This design was run with a modified .lib file in place of the original IHP SG13G2 PDK's. Gate delays, capacitances and power were changed (see the excerpt below), so these are not the results of the original IHP SG13G2. The PDK's .lef, .gds and wire RC files are unchanged.

==> src/rtl/bw_io_ddr_bscan_ctl_if.sv <==
// Controller-side bundle for the DDR pad boundary-scan sequencer.
// The test controller drives the request fields and reads back status and captured data.
//   start     request a transaction (1 cycle)
//   abort     cancel an in-flight transaction
//   len       number of chain bits to shift
//   tdi_data  bits shifted into the chain, bit0 first
//   mode_in   requested pad mode_ctrl value
//   hiz_in    requested pad hiz_n value
//   busy      transaction in progress
//   done      1-cycle completion pulse
//   tdo_data  bits captured from the chain tail
interface bw_io_ddr_bscan_ctl_if #(
    parameter int MAX_LEN = 64,
    parameter int CNT_W   = 7
);
    logic               start;
    logic               abort;
    logic [CNT_W-1:0]   len;
    logic [MAX_LEN-1:0] tdi_data;
    logic               mode_in;
    logic               hiz_in;
    logic               busy;
    logic               done;
    logic [MAX_LEN-1:0] tdo_data;

    modport master (
        output start, abort, len, tdi_data, mode_in, hiz_in,
        input  busy, done, tdo_data
    );

    modport slave (
        input  start, abort, len, tdi_data, mode_in, hiz_in,
        output busy, done, tdo_data
    );
endinterface

==> src/rtl/bw_io_ddr_bscan_ctl.sv <==
// Boundary-scan sequencer for the DDR pad chain. Each accepted start runs one
// capture -> shift(len) -> update transaction and collects the chain tail into tdo_data.
// Ports:
//   rclk, arst_l   clock and asynchronous active-low reset
//   ctl            controller bundle (slave side): start/abort/len/tdi_data/mode_in/hiz_in in,
//                  busy/done/tdo_data out
//   bso            chain tail serial out
//   bsi            chain head serial in
//   shift_dr, clock_dr, update_dr, mode_ctrl, hiz_n   pad boundary-scan controls
// Optional build macro BW_IO_BSCAN_CHK_EN adds exp_data (in) and err (out): at completion err
// flags a mismatch between the captured bits and exp_data over the shifted length.
//
// state | meaning
// IDLE  | waiting for start, mode_ctrl/hiz_n track their requests
// CAP0  | capture setup, all strobes low
// CAP1  | capture strobe (clock_dr high)
// SH0   | shift data phase, bsi valid, bso sampled on exit
// SH1   | shift strobe (clock_dr high), bit counter advances
// UPD0  | update setup, bsi low
// UPD1  | update strobe (update_dr high)
// DONE  | completion pulse
module bw_io_ddr_bscan_ctl #(
    parameter int MAX_LEN = 64,
    parameter int CNT_W   = 7
) (
    input  logic                   rclk,
    input  logic                   arst_l,
    bw_io_ddr_bscan_ctl_if.slave   ctl,
    input  logic                   bso,
    output logic                   bsi,
    output logic                   shift_dr,
    output logic                   clock_dr,
    output logic                   update_dr,
    output logic                   mode_ctrl,
    output logic                   hiz_n
`ifdef BW_IO_BSCAN_CHK_EN
    ,
    input  logic [MAX_LEN-1:0]     exp_data,
    output logic                   err
`endif
);
    localparam int IDX_W = (MAX_LEN > 1) ? $clog2(MAX_LEN) : 1;

    typedef enum logic [2:0] {
        IDLE, CAP0, CAP1, SH0, SH1, UPD0, UPD1, DONE
    } state_t;

    state_t             state, state_nxt;
    logic [CNT_W-1:0]   cnt, cnt_nxt;
    logic [CNT_W-1:0]   len_q, len_nxt;
    logic [MAX_LEN-1:0] tdi_q, tdi_nxt;
    logic [MAX_LEN-1:0] tdo_q, tdo_nxt;
    logic               mode_nxt, hiz_nxt, bsi_nxt;
    logic               shift_nxt, clock_nxt, update_nxt, busy_nxt, done_nxt;
    logic               busy_q, done_q;
    logic               accept;

    assign accept = (state == IDLE) && ctl.start && !ctl.abort;

    always_comb begin
        state_nxt = state;
        cnt_nxt   = cnt;
        len_nxt   = len_q;
        tdi_nxt   = tdi_q;
        tdo_nxt   = tdo_q;
        mode_nxt  = mode_ctrl;
        hiz_nxt   = hiz_n;
        bsi_nxt   = 1'b0;

        case (state)
            IDLE: begin
                mode_nxt = ctl.mode_in;
                hiz_nxt  = ctl.hiz_in;
                if (accept) begin
                    len_nxt   = (ctl.len > CNT_W'(MAX_LEN)) ? CNT_W'(MAX_LEN) : ctl.len;
                    tdi_nxt   = ctl.tdi_data;
                    tdo_nxt   = '0;
                    cnt_nxt   = '0;
                    state_nxt = CAP0;
                end
            end
            CAP0: state_nxt = CAP1;
            CAP1: begin
                cnt_nxt   = '0;
                state_nxt = (len_q != '0) ? SH0 : UPD0;
            end
            SH0: begin
                tdo_nxt[cnt[IDX_W-1:0]] = bso;
                state_nxt = SH1;
            end
            SH1: begin
                if ((cnt + 1'b1) < len_q) begin
                    cnt_nxt   = cnt + 1'b1;
                    state_nxt = SH0;
                end else begin
                    state_nxt = UPD0;
                end
            end
            UPD0:    state_nxt = UPD1;
            UPD1:    state_nxt = DONE;
            DONE:    state_nxt = IDLE;
            default: state_nxt = IDLE;
        endcase

        // abort discards the sample that SH0 would otherwise take on this edge
        if (state != IDLE && ctl.abort) begin
            state_nxt = IDLE;
            tdo_nxt   = tdo_q;
            cnt_nxt   = cnt;
        end

        // outputs are registered from the next state so each strobe lines up with its state
        case (state_nxt)
            SH0:     bsi_nxt = tdi_nxt[cnt_nxt[IDX_W-1:0]];
            SH1:     bsi_nxt = bsi;
            default: bsi_nxt = 1'b0;
        endcase
        shift_nxt  = (state_nxt == SH0) || (state_nxt == SH1);
        clock_nxt  = (state_nxt == CAP1) || (state_nxt == SH1);
        update_nxt = (state_nxt == UPD1);
        done_nxt   = (state_nxt == DONE);
        busy_nxt   = (state_nxt != IDLE);
    end

    always_ff @(posedge rclk or negedge arst_l) begin
        if (!arst_l) begin
            state     <= IDLE;
            cnt       <= '0;
            len_q     <= '0;
            tdi_q     <= '0;
            tdo_q     <= '0;
            mode_ctrl <= 1'b0;
            hiz_n     <= 1'b1;
            bsi       <= 1'b0;
            shift_dr  <= 1'b0;
            clock_dr  <= 1'b0;
            update_dr <= 1'b0;
            busy_q    <= 1'b0;
            done_q    <= 1'b0;
        end else begin
            state     <= state_nxt;
            cnt       <= cnt_nxt;
            len_q     <= len_nxt;
            tdi_q     <= tdi_nxt;
            tdo_q     <= tdo_nxt;
            mode_ctrl <= mode_nxt;
            hiz_n     <= hiz_nxt;
            bsi       <= bsi_nxt;
            shift_dr  <= shift_nxt;
            clock_dr  <= clock_nxt;
            update_dr <= update_nxt;
            busy_q    <= busy_nxt;
            done_q    <= done_nxt;
        end
    end

    assign ctl.busy     = busy_q;
    assign ctl.done     = done_q;
    assign ctl.tdo_data = tdo_q;

`ifdef BW_IO_BSCAN_CHK_EN
    logic [MAX_LEN-1:0] len_mask;
    logic               err_nxt;

    always_comb begin
        len_mask = '0;
        for (int i = 0; i < MAX_LEN; i++) begin
            len_mask[i] = (i < int'(len_q));
        end
    end

    // UPD1 -> DONE only happens without abort, so an aborted run leaves err untouched
    always_comb begin
        err_nxt = err;
        if (accept) begin
            err_nxt = 1'b0;
        end else if (state == UPD1 && state_nxt == DONE) begin
            err_nxt = |((tdo_q ^ exp_data) & len_mask);
        end
    end

    always_ff @(posedge rclk or negedge arst_l) begin
        if (!arst_l) begin
            err <= 1'b0;
        end else begin
            err <= err_nxt;
        end
    end
`endif
endmodule

==> src/flat_wrapper.sv <==
// flat-port wrapper written by rule: the top's interface ports become plain ports
module bw_io_ddr_bscan_ctl_flat 
#(
    parameter int MAX_LEN = 64,
    parameter int CNT_W   = 7
)
  (rclk, arst_l, bso, bsi, shift_dr, clock_dr, update_dr, mode_ctrl, hiz_n, ctl_start, ctl_abort, ctl_len, ctl_tdi_data, ctl_mode_in, ctl_hiz_in, ctl_busy, ctl_done, ctl_tdo_data);
  bw_io_ddr_bscan_ctl_if #(.MAX_LEN(MAX_LEN), .CNT_W(CNT_W)) ctl_i ();
  input  logic rclk;
  input  logic arst_l;
  input  logic bso;
  output logic bsi;
  output logic shift_dr;
  output logic clock_dr;
  output logic update_dr;
  output logic mode_ctrl;
  output logic hiz_n;
  input wire logic [$bits(ctl_i.start)-1:0] ctl_start;
  input wire logic [$bits(ctl_i.abort)-1:0] ctl_abort;
  input wire logic [$bits(ctl_i.len)-1:0] ctl_len;
  input wire logic [$bits(ctl_i.tdi_data)-1:0] ctl_tdi_data;
  input wire logic [$bits(ctl_i.mode_in)-1:0] ctl_mode_in;
  input wire logic [$bits(ctl_i.hiz_in)-1:0] ctl_hiz_in;
  output wire logic [$bits(ctl_i.busy)-1:0] ctl_busy;
  output wire logic [$bits(ctl_i.done)-1:0] ctl_done;
  output wire logic [$bits(ctl_i.tdo_data)-1:0] ctl_tdo_data;
  assign ctl_i.start = ctl_start;
  assign ctl_i.abort = ctl_abort;
  assign ctl_i.len = ctl_len;
  assign ctl_i.tdi_data = ctl_tdi_data;
  assign ctl_i.mode_in = ctl_mode_in;
  assign ctl_i.hiz_in = ctl_hiz_in;
  assign ctl_busy = ctl_i.busy;
  assign ctl_done = ctl_i.done;
  assign ctl_tdo_data = ctl_i.tdo_data;
  bw_io_ddr_bscan_ctl #(.MAX_LEN(MAX_LEN), .CNT_W(CNT_W)) u_core (.rclk(rclk), .arst_l(arst_l), .ctl(ctl_i), .bso(bso), .bsi(bsi), .shift_dr(shift_dr), .clock_dr(clock_dr), .update_dr(update_dr), .mode_ctrl(mode_ctrl), .hiz_n(hiz_n));
endmodule
==> config.mk <==
export PLATFORM = ihp-sg13g2
export DESIGN_NAME = bw_io_ddr_bscan_ctl_flat
export DESIGN_NICKNAME = d
export VERILOG_FILES = /design/src/rtl/bw_io_ddr_bscan_ctl_if.sv /design/src/rtl/bw_io_ddr_bscan_ctl.sv /design/src/flat_wrapper.sv
export SDC_FILE = /design/constraint.sdc
export NUM_CORES = 1
export LEC_CHECK = 0
export BUFFER_PORTS_ARGS = -buffer_cell sg13g2_buf_2
export CELL_PAD_IN_SITES_DETAIL_PLACEMENT = 0
export CELL_PAD_IN_SITES_GLOBAL_PLACEMENT = 1
export CORE_MARGIN = 20
export CORE_UTILIZATION = 40
export DETAILED_ROUTE_END_ITERATION = 12
export LIB_FILES = /design/modified/sg13g2_stdcell_typ_1p20V_25C.lib
export PLACE_DENSITY = 0.82
export SLEW_MARGIN = 20
export SYNTH_ARGS = -nofsm -noshare
export SYNTH_HDL_FRONTEND = slang
export SYNTH_SLANG_ARGS = --single-unit
==> constraint.sdc <==
create_clock -name rclk -period 4.1 [get_ports rclk]
set_input_delay 0.615 -clock rclk [delete_from_list [all_inputs] [get_ports rclk]]
set_output_delay 0.615 -clock rclk [all_outputs]
set_load 0.03 [all_outputs]
==> ihp-sg13g2_excerpts/config.mk <==
# Some lines of ihp-sg13g2/config.mk
# The design's config.mk overrides what is set with ?=.
export DONT_USE_CELLS += \
sg13g2_lgcp_1 \
sg13g2_sighold \
sg13g2_slgcp_1 \
sg13g2_dfrbp_2
export IO_PLACER_V ?= Metal2
export IO_PLACER_H ?= Metal3
export CORE_MARGIN ?= 17.5
export PLACE_DENSITY ?= 0.65
export MIN_ROUTING_LAYER    ?= Metal2
export MAX_ROUTING_LAYER    ?= Metal5
==> ihp-sg13g2_excerpts/tech.lef <==
# Some lines of ihp-sg13g2/lef/sg13g2_tech.lef
LAYER Metal2
  TYPE ROUTING ;
  DIRECTION VERTICAL ;
  PITCH 0.48 ;
  WIDTH 0.20 ;
END Metal2
LAYER Metal3
  TYPE ROUTING ;
  DIRECTION HORIZONTAL ;
  PITCH 0.42 ;
  WIDTH 0.20 ;
END Metal3
LAYER Metal4
  TYPE ROUTING ;
  DIRECTION VERTICAL ;
  PITCH 0.48 ;
  WIDTH 0.20 ;
END Metal4
LAYER Metal5
  TYPE ROUTING ;
  DIRECTION HORIZONTAL ;
  PITCH 0.42 ;
  WIDTH 0.20 ;
END Metal5
# Some lines of ihp-sg13g2/lef/sg13g2_stdcell.lef
SITE CoreSite
  CLASS CORE ;
  SIZE 0.48 BY 3.78 ;
END CoreSite
==> ihp-sg13g2_excerpts/setRC.tcl <==
# Some lines of ihp-sg13g2/setRC.tcl
# kohm/um and pF/um, for estimates until the routed wires are extracted.
set_layer_rc -layer Metal2 -resistance 2.53519E-03 -capacitance 1.69121E-04
set_layer_rc -layer Metal3 -resistance 1.54329E-03 -capacitance 1.82832E-04
set_layer_rc -layer Metal4 -resistance 6.31424E-04 -capacitance 1.66454E-04
set_layer_rc -layer Metal5 -resistance 6.84051E-04 -capacitance 8.57431E-05
set_wire_rc -signal -resistance 2.07259E-03 -capacitance 1.73072E-04
set_wire_rc -clock -resistance 2.48603E-03 -capacitance 1.44812E-04
==> ihp-sg13g2_excerpts/modified/cells.lib <==
/* Modified .lib (not the original IHP SG13G2 values) */
/* An excerpt, not the whole library; the values are the modified ones that the flow read. It holds,
   for a selection of cell families, the type with the most total area after synthesis of run 1.
   Some cells of the worst setup path after synthesis of run 1 are included. Delay tables are given
   for some arcs of that path, cut to the rows and columns near its slews and loads. Of an arc's
   conditions, only those that set its delay on the path are kept. Further tables are examples, with
   their first few index points only. Everything else is left out. */
/* /design/modified/sg13g2_stdcell_typ_1p20V_25C.lib (modified) */
library (sg13g2_stdcell_typ_1p20V_25C) {
  delay_model : table_lookup;
  capacitive_load_unit (1,pf);
  leakage_power_unit : "1pW";
  time_unit : "1ns";
  voltage_unit : "1V";
  nom_voltage : 1.2;
  power_lut_template (POWER_7x7ds1) {
    variable_1 : input_transition_time;
    variable_2 : total_output_net_capacitance;
  }
  lu_table_template (TIMING_DELAY_7x7ds1) {
    variable_1 : input_net_transition;
    variable_2 : total_output_net_capacitance;
  }
  power_lut_template (passive_POWER_7x1ds1) {
    variable_1 : input_transition_time;
  }
  cell (sg13g2_a21o_1) {
    area : 12.7008;
    pin (X) {
      direction : "output";
      function : "((A1*A2)+B1)";
      max_capacitance : 0.3;
      timing () {
        related_pin : "A2";
        timing_sense : positive_unate;
        timing_type : combinational;
        when : "!B1";
        cell_rise (TIMING_DELAY_7x7ds1) {
          index_1 ("0.0186, 0.0966");
          index_2 ("0.001, 0.0234, 0.039");
          values ( \
            "0.0643651, 0.118011, 0.151379", \
            "0.0896124, 0.143581, 0.176946" \
          );
        }
      }
    }
    pin (A1) {
      direction : "input";
      capacitance : 0.00293499;
    }
    pin (A2) {
      direction : "input";
      capacitance : 0.00303193;
    }
    pin (B1) {
      direction : "input";
      capacitance : 0.00284216;
    }
  }
  cell (sg13g2_a21oi_1) {
    area : 9.072;
    cell_leakage_power : 178.584;
    pin (Y) {
      direction : "output";
      function : "!((A1*A2)+B1)";
      max_capacitance : 0.3;
    }
    pin (A1) {
      direction : "input";
      capacitance : 0.00325503;
    }
    pin (A2) {
      direction : "input";
      capacitance : 0.00329345;
    }
    pin (B1) {
      direction : "input";
      capacitance : 0.00310855;
    }
  }
  cell (sg13g2_a221oi_1) {
    area : 14.5152;
    pin (Y) {
      direction : "output";
      function : "!((A1*A2)+(B1*B2)+C1)";
      max_capacitance : 0.3;
      timing () {
        related_pin : "B2";
        timing_sense : negative_unate;
        timing_type : combinational;
        when : "(A1 * !A2 * B1 * !C1)";
        cell_rise (TIMING_DELAY_7x7ds1) {
          index_1 ("0.0186, 0.0966");
          index_2 ("0.001, 0.0234");
          values ( \
            "0.0815754, 0.233244", \
            "0.103563, 0.256568" \
          );
        }
      }
      timing () {
        related_pin : "C1";
        timing_sense : negative_unate;
        timing_type : combinational;
        when : "(!A1 * !A2 * B1 * !B2)";
        cell_rise (TIMING_DELAY_7x7ds1) {
          index_1 ("0.0186, 0.0966");
          index_2 ("0.001, 0.0234");
          values ( \
            "0.0462349, 0.173193", \
            "0.0678174, 0.197737" \
          );
        }
      }
    }
    pin (A1) {
      direction : "input";
      capacitance : 0.00320387;
    }
    pin (A2) {
      direction : "input";
      capacitance : 0.00324267;
    }
    pin (B1) {
      direction : "input";
      capacitance : 0.00315849;
    }
    pin (B2) {
      direction : "input";
      capacitance : 0.00326224;
    }
    pin (C1) {
      direction : "input";
      capacitance : 0.00308437;
    }
  }
  cell (sg13g2_and2_1) {
    area : 9.072;
    cell_leakage_power : 129.353;
    pin (X) {
      direction : "output";
      function : "(A*B)";
      max_capacitance : 0.3;
      timing () {
        related_pin : "A";
        timing_sense : positive_unate;
        timing_type : combinational;
        cell_rise (TIMING_DELAY_7x7ds1) {
          index_1 ("0.0186, 0.0966, 0.174");
          index_2 ("0.001, 0.0234");
          values ( \
            "0.0570158, 0.116171", \
            "0.084699, 0.144691", \
            "0.102865, 0.163568" \
          );
        }
      }
    }
    pin (A) {
      direction : "input";
      capacitance : 0.00272054;
    }
    pin (B) {
      direction : "input";
      capacitance : 0.00271365;
    }
  }
  cell (sg13g2_buf_1) {
    area : 7.2576;
    cell_leakage_power : 136.793;
    pin (X) {
      direction : "output";
      function : "A";
      max_capacitance : 0.3;
    }
    pin (A) {
      direction : "input";
      capacitance : 0.00196915;
    }
  }
  cell (sg13g2_buf_4) {
    area : 14.5152;
    pin (X) {
      direction : "output";
      function : "A";
      max_capacitance : 1.2;
      timing () {
        related_pin : "A";
        timing_sense : positive_unate;
        timing_type : combinational;
        cell_rise (TIMING_DELAY_7x7ds1) {
          index_1 ("0.0186, 0.0966, 0.174");
          index_2 ("0.001, 0.0936, 0.156");
          values ( \
            "0.0651937, 0.134754, 0.175254", \
            "0.103557, 0.174206, 0.214495", \
            "0.130703, 0.203627, 0.243761" \
          );
        }
      }
    }
    pin (A) {
      direction : "input";
      capacitance : 0.00322087;
    }
  }
  cell (sg13g2_dfrbpq_1) {
    area : 48.9888;
    cell_leakage_power : 587.093;
    pin (Q) {
      direction : "output";
      function : "IQ";
      max_capacitance : 0.3;
      timing () {
        related_pin : "CLK";
        timing_sense : non_unate;
        timing_type : rising_edge;
        cell_rise (TIMING_DELAY_7x7ds1) {
          index_1 ("0.0186, 0.0966, 0.174");
          index_2 ("0.001, 0.0234");
          values ( \
            "0.0922241, 0.130718", \
            "0.114391, 0.153224", \
            "0.129536, 0.168297" \
          );
        }
      }
    }
    pin (CLK) {
      direction : "input";
      capacitance : 0.00288047;
      internal_power () {
        rise_power (passive_POWER_7x1ds1) {
          index_1 ("0.0186, 0.0966");
          values ( \
            "0.0086165, 0.00831519" \
          );
        }
      }
    }
    pin (D) {
      direction : "input";
      capacitance : 0.0014764;
    }
    pin (RESET_B) {
      direction : "input";
      capacitance : 0.00529013;
    }
    ff (IQ,IQN) {
      clear : "RESET_B'";
      clocked_on : "CLK";
      next_state : "D";
    }
  }
  cell (sg13g2_inv_1) {
    area : 5.4432;
    cell_leakage_power : 114.036;
    pin (Y) {
      direction : "output";
      function : "!(A)";
      max_capacitance : 0.3;
      timing () {
        related_pin : "A";
        timing_sense : negative_unate;
        timing_type : combinational;
        cell_rise (TIMING_DELAY_7x7ds1) {
          index_1 ("0.0186, 0.0966, 0.174");
          index_2 ("0.001, 0.0234, 0.039");
          values ( \
            "0.0195365, 0.0806521, 0.12173", \
            "0.0378417, 0.12101, 0.163725", \
            "0.0469863, 0.152978, 0.200675" \
          );
        }
      }
    }
    pin (A) {
      direction : "input";
      capacitance : 0.00215059;
    }
  }
  cell (sg13g2_mux2_1) {
    area : 18.144;
    cell_leakage_power : 335.021;
    pin (X) {
      direction : "output";
      function : "(!S*A0)+(S*A1)";
      max_capacitance : 0.3;
      internal_power () {
        related_pin : "S";
        rise_power (POWER_7x7ds1) {
          index_1 ("0.0186, 0.0966");
          index_2 ("0.001, 0.0234");
          values ( \
            "0.00471992, 0.00491783", \
            "0.00467242, 0.0048603" \
          );
        }
      }
    }
    pin (A0) {
      direction : "input";
      capacitance : 0.00247469;
    }
    pin (A1) {
      direction : "input";
      capacitance : 0.0025673;
    }
    pin (S) {
      direction : "input";
      capacitance : 0.00449478;
    }
  }
  cell (sg13g2_mux4_1) {
    area : 38.1024;
    pin (X) {
      direction : "output";
      function : "(A0*(!S0*!S1))+(A1*(S0*!S1))+(A2*(!S0*S1))+(A3*(S0*S1))";
      max_capacitance : 0.3;
      timing () {
        related_pin : "A3";
        timing_sense : positive_unate;
        timing_type : combinational;
        cell_fall (TIMING_DELAY_7x7ds1) {
          index_1 ("0.0186, 0.0966");
          index_2 ("0.001, 0.0234");
          values ( \
            "0.104704, 0.154081", \
            "0.123359, 0.17265" \
          );
        }
      }
    }
    pin (A0) {
      direction : "input";
      capacitance : 0.00247634;
    }
    pin (A1) {
      direction : "input";
      capacitance : 0.00245617;
    }
    pin (A2) {
      direction : "input";
      capacitance : 0.00247513;
    }
    pin (A3) {
      direction : "input";
      capacitance : 0.0025301;
    }
    pin (S0) {
      direction : "input";
      capacitance : 0.00734141;
    }
    pin (S1) {
      direction : "input";
      capacitance : 0.00446606;
    }
  }
  cell (sg13g2_nand2_1) {
    area : 7.2576;
    cell_leakage_power : 140.555;
    pin (Y) {
      direction : "output";
      function : "!(A*B)";
      max_capacitance : 0.3;
    }
    pin (A) {
      direction : "input";
      capacitance : 0.00297251;
    }
    pin (B) {
      direction : "input";
      capacitance : 0.00306746;
    }
  }
  cell (sg13g2_nand2b_1) {
    area : 9.072;
    pin (Y) {
      direction : "output";
      function : "!(!A_N*B)";
      max_capacitance : 0.3;
      timing () {
        related_pin : "A_N";
        timing_sense : positive_unate;
        timing_type : combinational;
        cell_rise (TIMING_DELAY_7x7ds1) {
          index_1 ("0.0186, 0.0966");
          index_2 ("0.001, 0.0234");
          values ( \
            "0.0458391, 0.103455", \
            "0.0751882, 0.133307" \
          );
        }
      }
    }
    pin (A_N) {
      direction : "input";
      capacitance : 0.00230945;
    }
    pin (B) {
      direction : "input";
      capacitance : 0.00311613;
    }
  }
  cell (sg13g2_nor2_1) {
    area : 7.2576;
    cell_leakage_power : 104.484;
    pin (Y) {
      direction : "output";
      function : "!(A+B)";
      max_capacitance : 0.3;
      timing () {
        related_pin : "B";
        timing_sense : negative_unate;
        timing_type : combinational;
        cell_rise (TIMING_DELAY_7x7ds1) {
          index_1 ("0.0186, 0.0966");
          index_2 ("0.001, 0.0234, 0.039");
          values ( \
            "0.0322538, 0.152774, 0.234759", \
            "0.0530697, 0.184901, 0.266977" \
          );
        }
      }
    }
    pin (A) {
      direction : "input";
      capacitance : 0.00228051;
    }
    pin (B) {
      direction : "input";
      capacitance : 0.00218929;
    }
  }
  cell (sg13g2_o21ai_1) {
    area : 9.072;
    cell_leakage_power : 124.107;
    pin (Y) {
      direction : "output";
      function : "!((A1+A2)*B1)";
      max_capacitance : 0.3;
      timing () {
        related_pin : "A1";
        timing_sense : negative_unate;
        timing_type : combinational;
        cell_rise (TIMING_DELAY_7x7ds1) {
          index_1 ("0.0186, 0.0966");
          index_2 ("0.001, 0.0234, 0.039");
          values ( \
            "0.0454522, 0.152066, 0.225069", \
            "0.0648368, 0.174102, 0.247297" \
          );
        }
      }
      internal_power () {
        related_pin : "B1";
        rise_power (POWER_7x7ds1) {
          index_1 ("0.0186, 0.0966");
          index_2 ("0.001, 0.0234, 0.039");
          values ( \
            "0.00110473, 0.00143974, 0.00143476", \
            "0.00100468, 0.00128577, 0.00131119" \
          );
        }
      }
    }
    pin (A1) {
      direction : "input";
      capacitance : 0.00350641;
    }
    pin (A2) {
      direction : "input";
      capacitance : 0.00347422;
    }
    pin (B1) {
      direction : "input";
      capacitance : 0.00333802;
    }
  }
  cell (sg13g2_or2_1) {
    area : 9.072;
    cell_leakage_power : 96.5118;
    pin (X) {
      direction : "output";
      function : "(A+B)";
      max_capacitance : 0.3;
      timing () {
        related_pin : "A";
        timing_sense : positive_unate;
        timing_type : combinational;
        cell_rise (TIMING_DELAY_7x7ds1) {
          index_1 ("0.0186, 0.0966, 0.174");
          index_2 ("0.001, 0.0234, 0.039");
          values ( \
            "0.0298744, 0.0648407, 0.0878602", \
            "0.0495711, 0.0848148, 0.107862", \
            "0.0622734, 0.0979779, 0.121004" \
          );
        }
      }
    }
    pin (A) {
      direction : "input";
      capacitance : 0.00204906;
    }
    pin (B) {
      direction : "input";
      capacitance : 0.00190661;
    }
  }
  cell (sg13g2_xnor2_1) {
    area : 14.5152;
    cell_leakage_power : 313.575;
    pin (Y) {
      direction : "output";
      function : "!(A^B)";
      max_capacitance : 0.3;
      timing () {
        related_pin : "A";
        timing_sense : non_unate;
        timing_type : combinational;
        cell_rise (TIMING_DELAY_7x7ds1) {
          index_1 ("0.0186, 0.0966");
          index_2 ("0.001, 0.0234");
          values ( \
            "0.0353575, 0.12117", \
            "0.0532596, 0.142079" \
          );
        }
      }
    }
    pin (A) {
      direction : "input";
      capacitance : 0.00657749;
    }
    pin (B) {
      direction : "input";
      capacitance : 0.00595332;
    }
  }
}
The following results are with the modified .lib, not the original.
# The excerpt's cells in the synthesized netlist of run 1
synth_cell_usage:
  columns: ["cell", "count", "total_area_um2"]
  rows:
  - ["dfrbpq_1", 153, 7495.3]
  - ["mux2_1", 74, 1342.7]
  - ["o21ai_1", 144, 1306.4]
  - ["a21oi_1", 77, 698.5]
  - ["mux4_1", 16, 609.6]
  - ["buf_1", 54, 391.9]
  - ["nand2_1", 32, 232.2]
  - ["nor2_1", 29, 210.5]
  - ["inv_1", 36, 196.0]
  - ["nand2b_1", 16, 145.2]
  - ["a21o_1", 10, 127.0]
  - ["buf_4", 8, 116.1]
  - ["and2_1", 8, 72.6]
  - ["a221oi_1", 4, 58.1]
  - ["or2_1", 5, 45.4]
  - ["xnor2_1", 3, 43.5]
  - ["other types (16)", 66, 834.4]
  - ["total", 735, 13925.3]

# Cell delays on the worst setup path before layout of run 1
# Ideal clock, no wire load.
synth_launch:
  kind: "input to register"
  port_arrival_ns: 0.6150
synth_arcs:
  columns: ["cell", "arc", "edges", "input_transition_ns", "output_load_pF", "arc_delay_ns"]
  rows:
  - ["nor2_1", "B -> Y", "fall -> rise", 0.0000, 0.0049, 0.0480]
  - ["nor2b_1", "B_N -> Y", "rise -> rise", 0.0596, 0.0066, 0.1115]
  - ["nand3_1", "A -> Y", "rise -> fall", 0.0668, 0.0030, 0.0638]
  - ["a221oi_1", "C1 -> Y", "fall -> rise", 0.0510, 0.0034, 0.0687]
  - ["buf_4", "A -> X", "rise -> rise", 0.0849, 0.0218, 0.1137]
  - ["nand2b_1", "A_N -> Y", "rise -> rise", 0.0380, 0.0020, 0.0558]
  - ["nor2b_2", "B_N -> Y", "rise -> rise", 0.0203, 0.0076, 0.0899]
  - ["buf_8", "A -> X", "rise -> rise", 0.0473, 0.0278, 0.0739]
  - ["buf_8", "A -> X", "rise -> rise", 0.0263, 0.0452, 0.0708]
  - ["mux2_1", "S -> X", "rise -> fall", 0.0332, 0.0025, 0.0910]
  - ["mux4_1", "A3 -> X", "fall -> fall", 0.0206, 0.0032, 0.1100]
  - ["a221oi_1", "B2 -> Y", "fall -> rise", 0.0241, 0.0031, 0.0972]
  - ["a21o_1", "A2 -> X", "rise -> rise", 0.0824, 0.0015, 0.0861]
synth_path_end:
  arrival_ns: 1.6955
  t_required_ns: 4.0322
  slack_ns: 2.3367

The following results are with the modified .lib, not the original.
==> results of run 1 <==
==> path summary, 6_finish.rpt <==
check	cells past startpoint	endpoint	slack, ns	from
min reg2reg	1	u_core.clock_dr	0.16	u_core.state[2]
max in group asynchronous	6	u_core.ctl.tdo_data[5]	2.62	arst_l
max reg2reg	16	u_core.bsi	1.49	u_core.cnt[1]
max	16	u_core.bsi	1.49	u_core.cnt[1]
min	1	u_core.clock_dr	0.16	u_core.state[2]
min in group asynchronous	1	u_core.tdi_q[63]	0.49	arst_l
==> cells by family after synthesis <==
| family | Yosys count | synth area share (%) |
|---|---|---|
| xor gates and xnor gates | 3 | 0.313 |
| AOI/OAI and AO/OA | 240 | 16.1 |
| DFF | 153 | 53.8 |
| and+or+nand+nor | 139 | 8.69 |
| buffers and inverters | 110 | 7.04 |
| muxes | 90 | 14.0 |
==> layout by cell type, fill, tap and decap left out, drive strengths merged <==
cell type / instances
and3: 2
o21ai: 144
a21o: 10
inv: 36
dfrbpq: 153
nand3: 12
mux2: 74
and2: 8
a22oi: 5
and4: 3
nor2b: 10
mux4: 16
a21oi: 77
xnor2: 3
nor3: 14
nand2: 32
a221oi: 4
or4: 1
or3: 2
nand4: 1
buf: 290
nor4: 2
nand3b: 2
nor2: 29
nand2b: 16
or2: 5
==> worst max-delay path, cell delays in order (launching register included) <==
cell and delay (ns):
dfrbpq_1 0.14, buf_1 0.13, nand4_1 0.29, a21o_1 0.14, a221oi_1 0.12, and4_1 0.16
a221oi_1 0.15, nand2b_1 0.11, o21ai_1 0.07, buf_1 0.30, buf_1 0.23, buf_1 0.21
mux2_1 0.12, mux2_1 0.07, mux4_1 0.11, a221oi_1 0.10, a21o_1 0.09
==> metal layers <==
metal   wire length [um]  track usage, %  vias to the layer above
Metal5                74               0                        -
Metal4              1010          0.0685                        4
Metal3             14400            13.5                      141
Metal2             14800            18.5                     2869
Metal1                 -               -                     3142
==> metrics by stage <==
stage | hold slack [ns] | instance area, sq um | total power, mW | utilization, %
after floorplan | 0.167 | 13900 | 2.38 | -
after global placement | 0.158 | 15100 | 2.54 | 44.7
after detailed placement | 0.161 | 15100 | 2.55 | 44.7
after CTS | 0.163 | 16700 | 3.71 | 49.5
after global routing | 0.178 | 16700 | 3.87 | 49.5
final | 0.165 | 16700 | 3.69 | 49.5
==> layout make-up <==
class,count,area [sq um]
multi-input combinational,472,5450
inverter,36,196
clock buffer,56,1610
timing repair buffer,234,1970
sequential,153,7500
fill,1876,17100
==> power breakdown <==
| part | internal, mW | switching [mW] | total (mW) |
|---|---|---|---|
| sequential | 1.90 | 0.0724 | 1.97 |
| clock | 0.656 | 0.495 | 1.15 |
| combinational | 0.220 | 0.349 | 0.569 |
==> flip-flops by register name, indices dropped and copies added, names as in the netlist <==
signal and count:
u_core.clock_dr 1, u_core.ctl.busy 1, u_core.hiz_n 1, u_core.shift_dr 1
u_core.len_q 7, u_core.ctl.done 1, u_core.tdi_q 64, u_core.bsi 1
u_core.mode_ctrl 1, u_core.cnt 7, u_core.state 3, u_core.ctl.tdo_data 64
u_core.update_dr 1
==> flow_summary.ini, run 1 <==
[finish]
final_cell_count_no_fill = 951
layout-drive-gt1-share_pct = 21.8
antenna_cells = 0
area.growth.synth_to_final_pct = 20.0
fin_nets = 1024

[clock_tree]
htreeDepth = 5
cts-root-buf = buf_8
ctsResizeCount = 0
cts_hold_buf = 0
cts_buffer_depth = 3
worstSkewPairLatency_ns = 0.32
clkSinkCount = 153
postCtsSetupBuffers = 0
cts_buffers = 49
clkTransAtPathRegs_ns = 0.02
cts_tree = built

[sta]
finalCritPeriodShare_pct = 63.8
hold_viol = 0
maxSlewHeadroom_pct = 78.8
tightest_slew_ns = 0.531
period_minus_slack_ns = 2.61
max_clock_freq_mhz = 383
fin_setup_tns_ns = 0
drv_slew = 0
finClkSkew_ns = 0.00447
setup_violations = 0
rsz0062_at_grt = no
setup_slack_ns = 1.49
drv_fanout = 1

[synthesis]
yosys_warnings = 1
ys_seq_elements = 153
synth_flop_cell = dfrbpq_1
synth_most_common_cell = dfrbpq_1
synth.distinct_cells = 32
ys_top_cells_by_count = dfrbpq_1 (153), o21ai_1 (144), a21oi_1 (77)
syn_nets = 813
syn-cell-area_sq_um = 13900
synth_area_leaders = dfrbpq_1 (54%), mux2_1 (9.6%), o21ai_1 (9.4%)
synthCells = 735
synth-seq-area-share_pct = 53.8
syn_area_per_cell_sq_um = 18.9
synth_top_area_share_pct = 53.8
synth_largest_area_cell = dfrbpq_1

[placed_design]
io_buffers = 149
dp.cells = 895
hpwl_um = 23000
pre_cts_ws_ns = 1.48
place.gp.congestion = 0.549

[setup_path]
critPathLaunchType = flip-flop
cp.arrival_ns = 2.86
critical_path_class = flip-flop to flip-flop
cp_max_fo = 8
crit_required_ns = 4.35
cp-end-kind = flip-flop

[floorplanning]
rows = 48
core_area_sq_um = 33800
die_w_um = 227
io_pins = 150
tapCellCount = 0
dieArea_sq_um = 51300
start_util_pct = 41.2
die_h_um = 227

[power_and_ir_drop]
pwr_density_cell_nw_per_um2 = 221
ir_worst_vdd_v = 0.00496
cellLeakagePower_nw = 1310

[grt]
grt_pass1_wl_um = 46100
antenna_found_initial = 0
grt_pass1_vias = 6553
grt_max_degree = 17
overflow = 0
grt_use_total_pct = 7.87

[routing]
avgRoutedWirePerCell_um = 31.9
drc = 0
first_pass_iters = 4
vias = 6156
drt_iter0_drc = 215
antenna_left = 0
detail_route.vias_per_cell = 6.47
drt-total-wl_um = 30400

[status]
status = complete, but fails checks
violations = max-fanout violations

[hold_path]
min_path_type = flip-flop to flip-flop

[job]
cap_violations = 0
(Power assumes the default switching activity.)
==> run 2, diff against run 1 <==
clock period = 2.5 ns   (was 4.1 ns; I/O delays follow)
The following results are with the modified .lib, not the original.
==> run 2 against run 1 <==
- the run still ends with max-fanout violations unresolved
- first-iteration DRC count grew 62%
- final area grew 0.33%
- via count grew 1.8%
- combinational power grew 69%
- register-to-register slack lost 1.1 ns
- power grew 65%
- global-route usage grew 0.12 points
- setup slack lost 1.1 ns
- sequential cell count is the same
- largest cell class unchanged
- highest routed layer unchanged
==> flow_summary.ini, run 2 (synthesized netlist as in run 1, its figures left out) <==
[routing]
vias = 6265
detail_route.vias_per_cell = 6.54
first_pass_iters = 5
drt_iter0_drc = 348
drc = 0
antenna_left = 0
drt-total-wl_um = 31000
avgRoutedWirePerCell_um = 32.4

[setup_path]
reg2reg_slack_ns = 0.36
critPathLaunchType = flip-flop
rr_startpoint = u_core.cnt[3]
ff2ff_path_depth = 14
cp_max_fo = 8
cp.arrival_ns = 2.38
r2r-end = u_core.bsi
cp-end-kind = flip-flop
crit_required_ns = 2.75
critical_path_class = flip-flop to flip-flop

[sta]
setup_slack_ns = 0.362
rsz0062_at_grt = no
hold_slack_ns = 0.164
finalCritPeriodShare_pct = 85.5
finClkSkew_ns = 0.00697
tightest_slew_ns = 0.533
period_minus_slack_ns = 2.14
fin_setup_tns_ns = 0
hold_viol = 0
max_clock_freq_mhz = 468
setup_violations = 0
drv_fanout = 1
drv_slew = 0
maxSlewHeadroom_pct = 78.7

[grt]
grt_use_total_pct = 8.00
grt_pass1_vias = 6517
grt_max_degree = 17
overflow = 0
grt_pass1_wl_um = 46600
antenna_found_initial = 0

[power_and_ir_drop]
cellLeakagePower_nw = 1300
power_mw = 6.10
pwr_density_cell_nw_per_um2 = 364
ir_worst_vdd_v = 0.0130

[floorplanning]
die_w_um = 227
rows = 48
dieArea_sq_um = 51300
start_util_pct = 41.2
core_area_sq_um = 33800
die_h_um = 227
io_pins = 150
tapCellCount = 0

[clock_tree]
worstSkewPairLatency_ns = 0.31
postCtsSetupBuffers = 0
htreeDepth = 5
clkSinkCount = 153
cts-root-buf = buf_8
clkTransAtPathRegs_ns = 0.02
cts_buffer_depth = 3
cts_tree = built
cts_hold_buf = 0
cts_buffers = 49
ctsResizeCount = 0

[finish]
antenna_cells = 0
final_cell_count_no_fill = 958
fin_nets = 1031
layout-drive-gt1-share_pct = 21.8
fin_util_pct = 49.6
fin_area_sq_um = 16800
area.growth.synth_to_final_pct = 20.4
final_common_cell = dfrbpq_1
mostFrequentLayoutCells = dfrbpq_1 (153), buf_2 (151), o21ai_1 (144), buf_1 (90), a21oi_1 (77)

[job]
cap_violations = 0

[hold_path]
min_from = u_core.state[2]
whs_path_depth = 1
min_path_type = flip-flop to flip-flop
holdPathEnd = u_core.clock_dr

[placed_design]
place.gp.congestion = 0.550
pre_cts_ws_ns = 0.381
hpwl_um = 23500
post_dp_cell_area_sq_um = 15200
dp.cells = 902
io_buffers = 149

[status]
violations = max-fanout violations
status = complete, but fails checks
## run 2: cell types whose count changed in the layout (fill, tap and decap cells not counted), sizes merged
cell  delta
buf      +7
## run 2: power by group
| group | total (mW) | switching, mW | internal [mW] |
|---|---|---|---|
| logic | 0.963 | 0.599 | 0.363 |
| registers | 3.23 | 0.120 | 3.11 |
| clock network | 1.91 | 0.830 | 1.08 |
| total | 6.10 | 1.55 | 4.55 |
## run 2: area by class of cell
class | count | area, sq um
repair buffers | 241 | 2020
fillers | 1889 | 17000
clock buffers | 56 | 1610
inverters | 36 | 196
multi-input cells | 472 | 5450
flip-flops and latches | 153 | 7500
## run 2: routing by layer
metal   vias up  global-route usage [%]  routed length [um]
Metal2     2956                    18.7               15100
Metal4        2                   0.386                1160
Metal5        -                       0                   1
Metal3      154                    13.5               14700
Metal1     3153                       -                   -
## run 2: worst max path at each step
stage / startpoint / endpoint / depth (start not counted)
after floorplan: u_core.cnt[3] / u_core.bsi / 17
after global placement: u_core.cnt[0] / u_core.bsi / 14
after detailed placement: u_core.cnt[0] / u_core.bsi / 14
after CTS: u_core.cnt[0] / u_core.bsi / 14
after global routing: u_core.cnt[3] / u_core.bsi / 14
final: u_core.cnt[3] / u_core.bsi / 14
## run 2: critical path: stages (launching register included)
cell	delay [ns]
dfrbpq_1	0.11
buf_1	0.13
nand4_1	0.28
nor3_1	0.14
a221oi_1	0.06
and2_1	0.09
a21o_1	0.11
or2_1	0.06
o21ai_1	0.23
buf_1	0.34
mux4_1	0.19
mux4_1	0.12
nor3_2	0.06
a221oi_1	0.04
a21o_1	0.09
==> run 3, diff against run 2 <==
PLACE_DENSITY = not set   (was 0.82)
PLACE_DENSITY_LB_ADDON = 0.2   (was not set)
The following results are with the modified .lib, not the original.
==> run 3 against run 2 <==
- the flow still finishes with violations (max-fanout violations)
- sequential power about the same
- clock-buffer cell count unchanged
- critical endpoint unchanged
- sequential cell count unchanged
- largest cell class unchanged
- critical path type unchanged
==> flow_summary.ini, run 3 (synthesized netlist as in run 1, its figures left out) <==
[sta]
hold_viol = 0
max_clock_freq_mhz = 458
rsz0062_at_grt = no
drv_slew = 0
setup_violations = 0
period_minus_slack_ns = 2.18
finClkSkew_ns = 0.00742
tightest_slew_ns = 0.498
drv_fanout = 1
finalCritPeriodShare_pct = 87.3
hold_slack_ns = 0.161
fin_setup_tns_ns = 0
maxSlewHeadroom_pct = 80.1

[routing]
metal2Wirelength_um = 15900
drc = 0
drt-total-wl_um = 32500
first_pass_iters = 4
avgRoutedWirePerCell_um = 34.1
drt_iter0_drc = 265
antenna_left = 0
dr_wl_metal4_um = 621
top_layer = Metal5
vias = 6282
metal3_length_um = 16000
detail_route.vias_per_cell = 6.59

[setup_path]
critPathMaxStageDelay_ns = 0.30
cp_max_fo = 8
critPathSlowestCell = buf_1
path_buf_inv = 2
critPathLaunchType = flip-flop
cp-end-kind = flip-flop
cp.arrival_ns = 2.43
critical_path_class = flip-flop to flip-flop
crit_required_ns = 2.75
crit_chain = buf_1 -> nand4_1 -> nor3_1 -> a221oi_1 -> and2_1 -> a21o_1 -> or2_1 -> o21ai_1 -> buf_1 -> mux2_1 -> mux2_1 -> mux4_1 -> a221oi_1 -> a21o_1
crit_family = compound AO/OA/AOI/OAI gates

[finish]
multi_input_area_sq_um = 5450
fin_area_sq_um = 16700
layout.area.seq_sq_um = 7500
fillers = 1915
antenna_cells = 0
fin_nets = 1026
mostFrequentLayoutCells = dfrbpq_1 (153), buf_2 (150), o21ai_1 (144), buf_1 (86), a21oi_1 (77)
layout-drive-gt1-share_pct = 21.8
final_common_cell = dfrbpq_1
area.growth.synth_to_final_pct = 20.2
fin_util_pct = 49.5

[job]
cap_violations = 0

[floorplanning]
die_h_um = 227
dieArea_sq_um = 51300
io_pins = 150
rows = 48
tapCellCount = 0
die_w_um = 227
core_area_sq_um = 33800
start_util_pct = 41.2

[clock_tree]
clkTransAtPathRegs_ns = 0.02
cts_buffers = 49
cts_hold_buf = 0
ctsResizeCount = 0
cts-root-buf = buf_8
worstSkewPairLatency_ns = 0.32
htreeDepth = 5
postCtsSetupBuffers = 0
clkSinkCount = 153
cts_buffer_depth = 3
cts_tree = built

[grt]
grt_use_total_pct = 8.35
overflow = 0
antenna_found_initial = 0
grt_pass1_wl_um = 48500
grt_pass1_vias = 6676
grt_max_degree = 17

[status]
status = complete, but fails checks
violations = max-fanout violations

[power_and_ir_drop]
power_mw = 6.09
cellLeakagePower_nw = 1300
pwr_density_cell_nw_per_um2 = 364
ir_worst_vdd_v = 0.00439

[placed_design]
hpwl_um = 24500
post_dp_cell_area_sq_um = 15100
io_buffers = 149
place.gp.congestion = 0.554

[hold_path]
min_path_type = flip-flop to flip-flop
[run 3: cell types whose count changed in the layout (fill, tap and decap cells not counted), sizes merged]
cell  change
buf       -5
[run 3: worst reg2reg max path, delay by kind of cell, from the launching register on]
kind            cells  stage delay [ns]
buf+inv             2             0.44
mux                 3             0.33
flops               1             0.14
compound gates      5             0.63
simple gates        4             0.58
[run 3: cell type report]
| type | count | area share [%] |
|---|---|---|
| flip-flops and latches | 153 | 44.8 |
| repair buffers | 236 | 11.9 |
| multi-input cells | 472 | 32.6 |
| clock buffers | 56 | 9.60 |
| inverters | 36 | 1.17 |
[run 3: routing by layer]
| metal | up-vias | global-route usage [%] |
|---|---|---|
| Metal5 | - | 0 |
| Metal2 | 3017 | 19.0 |
| Metal3 | 110 | 14.7 |
| Metal1 | 3151 | - |
| Metal4 | 4 | 0.0771 |
[run 3: metrics by stage]
| stage | std cells | worst slack, ns |
|---|---|---|
| 3_5_place_dp | 897 | 0.349 |
| 6_report | 953 | 0.316 |
| 2_1_floorplan | 735 | 0.873 |
| 5_1_grt | 953 | 0.154 |
| 3_3_place_gp | 897 | 0.433 |
| 4_1_cts | 953 | 0.318 |
[run 3: worst paths after layout]
kind | slack [ns] | cells past startpoint | from | end
max | 0.32 | 14 | u_core.cnt[0] | u_core.bsi
min reg2reg | 0.16 | 1 | u_core.state[1] | u_core.update_dr
min | 0.16 | 1 | u_core.state[1] | u_core.update_dr
max reg2reg | 0.32 | 14 | u_core.cnt[0] | u_core.bsi
min in group asynchronous | 0.24 | 1 | arst_l | u_core.tdi_q[0]
max in group asynchronous | 1.58 | 4 | arst_l | u_core.ctl.tdo_data[47]
[run 3: report_power, final]
part,switching (mW),internal [mW]
sequential,0.121,3.11
clock,0.820,1.08
combinational,0.597,0.362
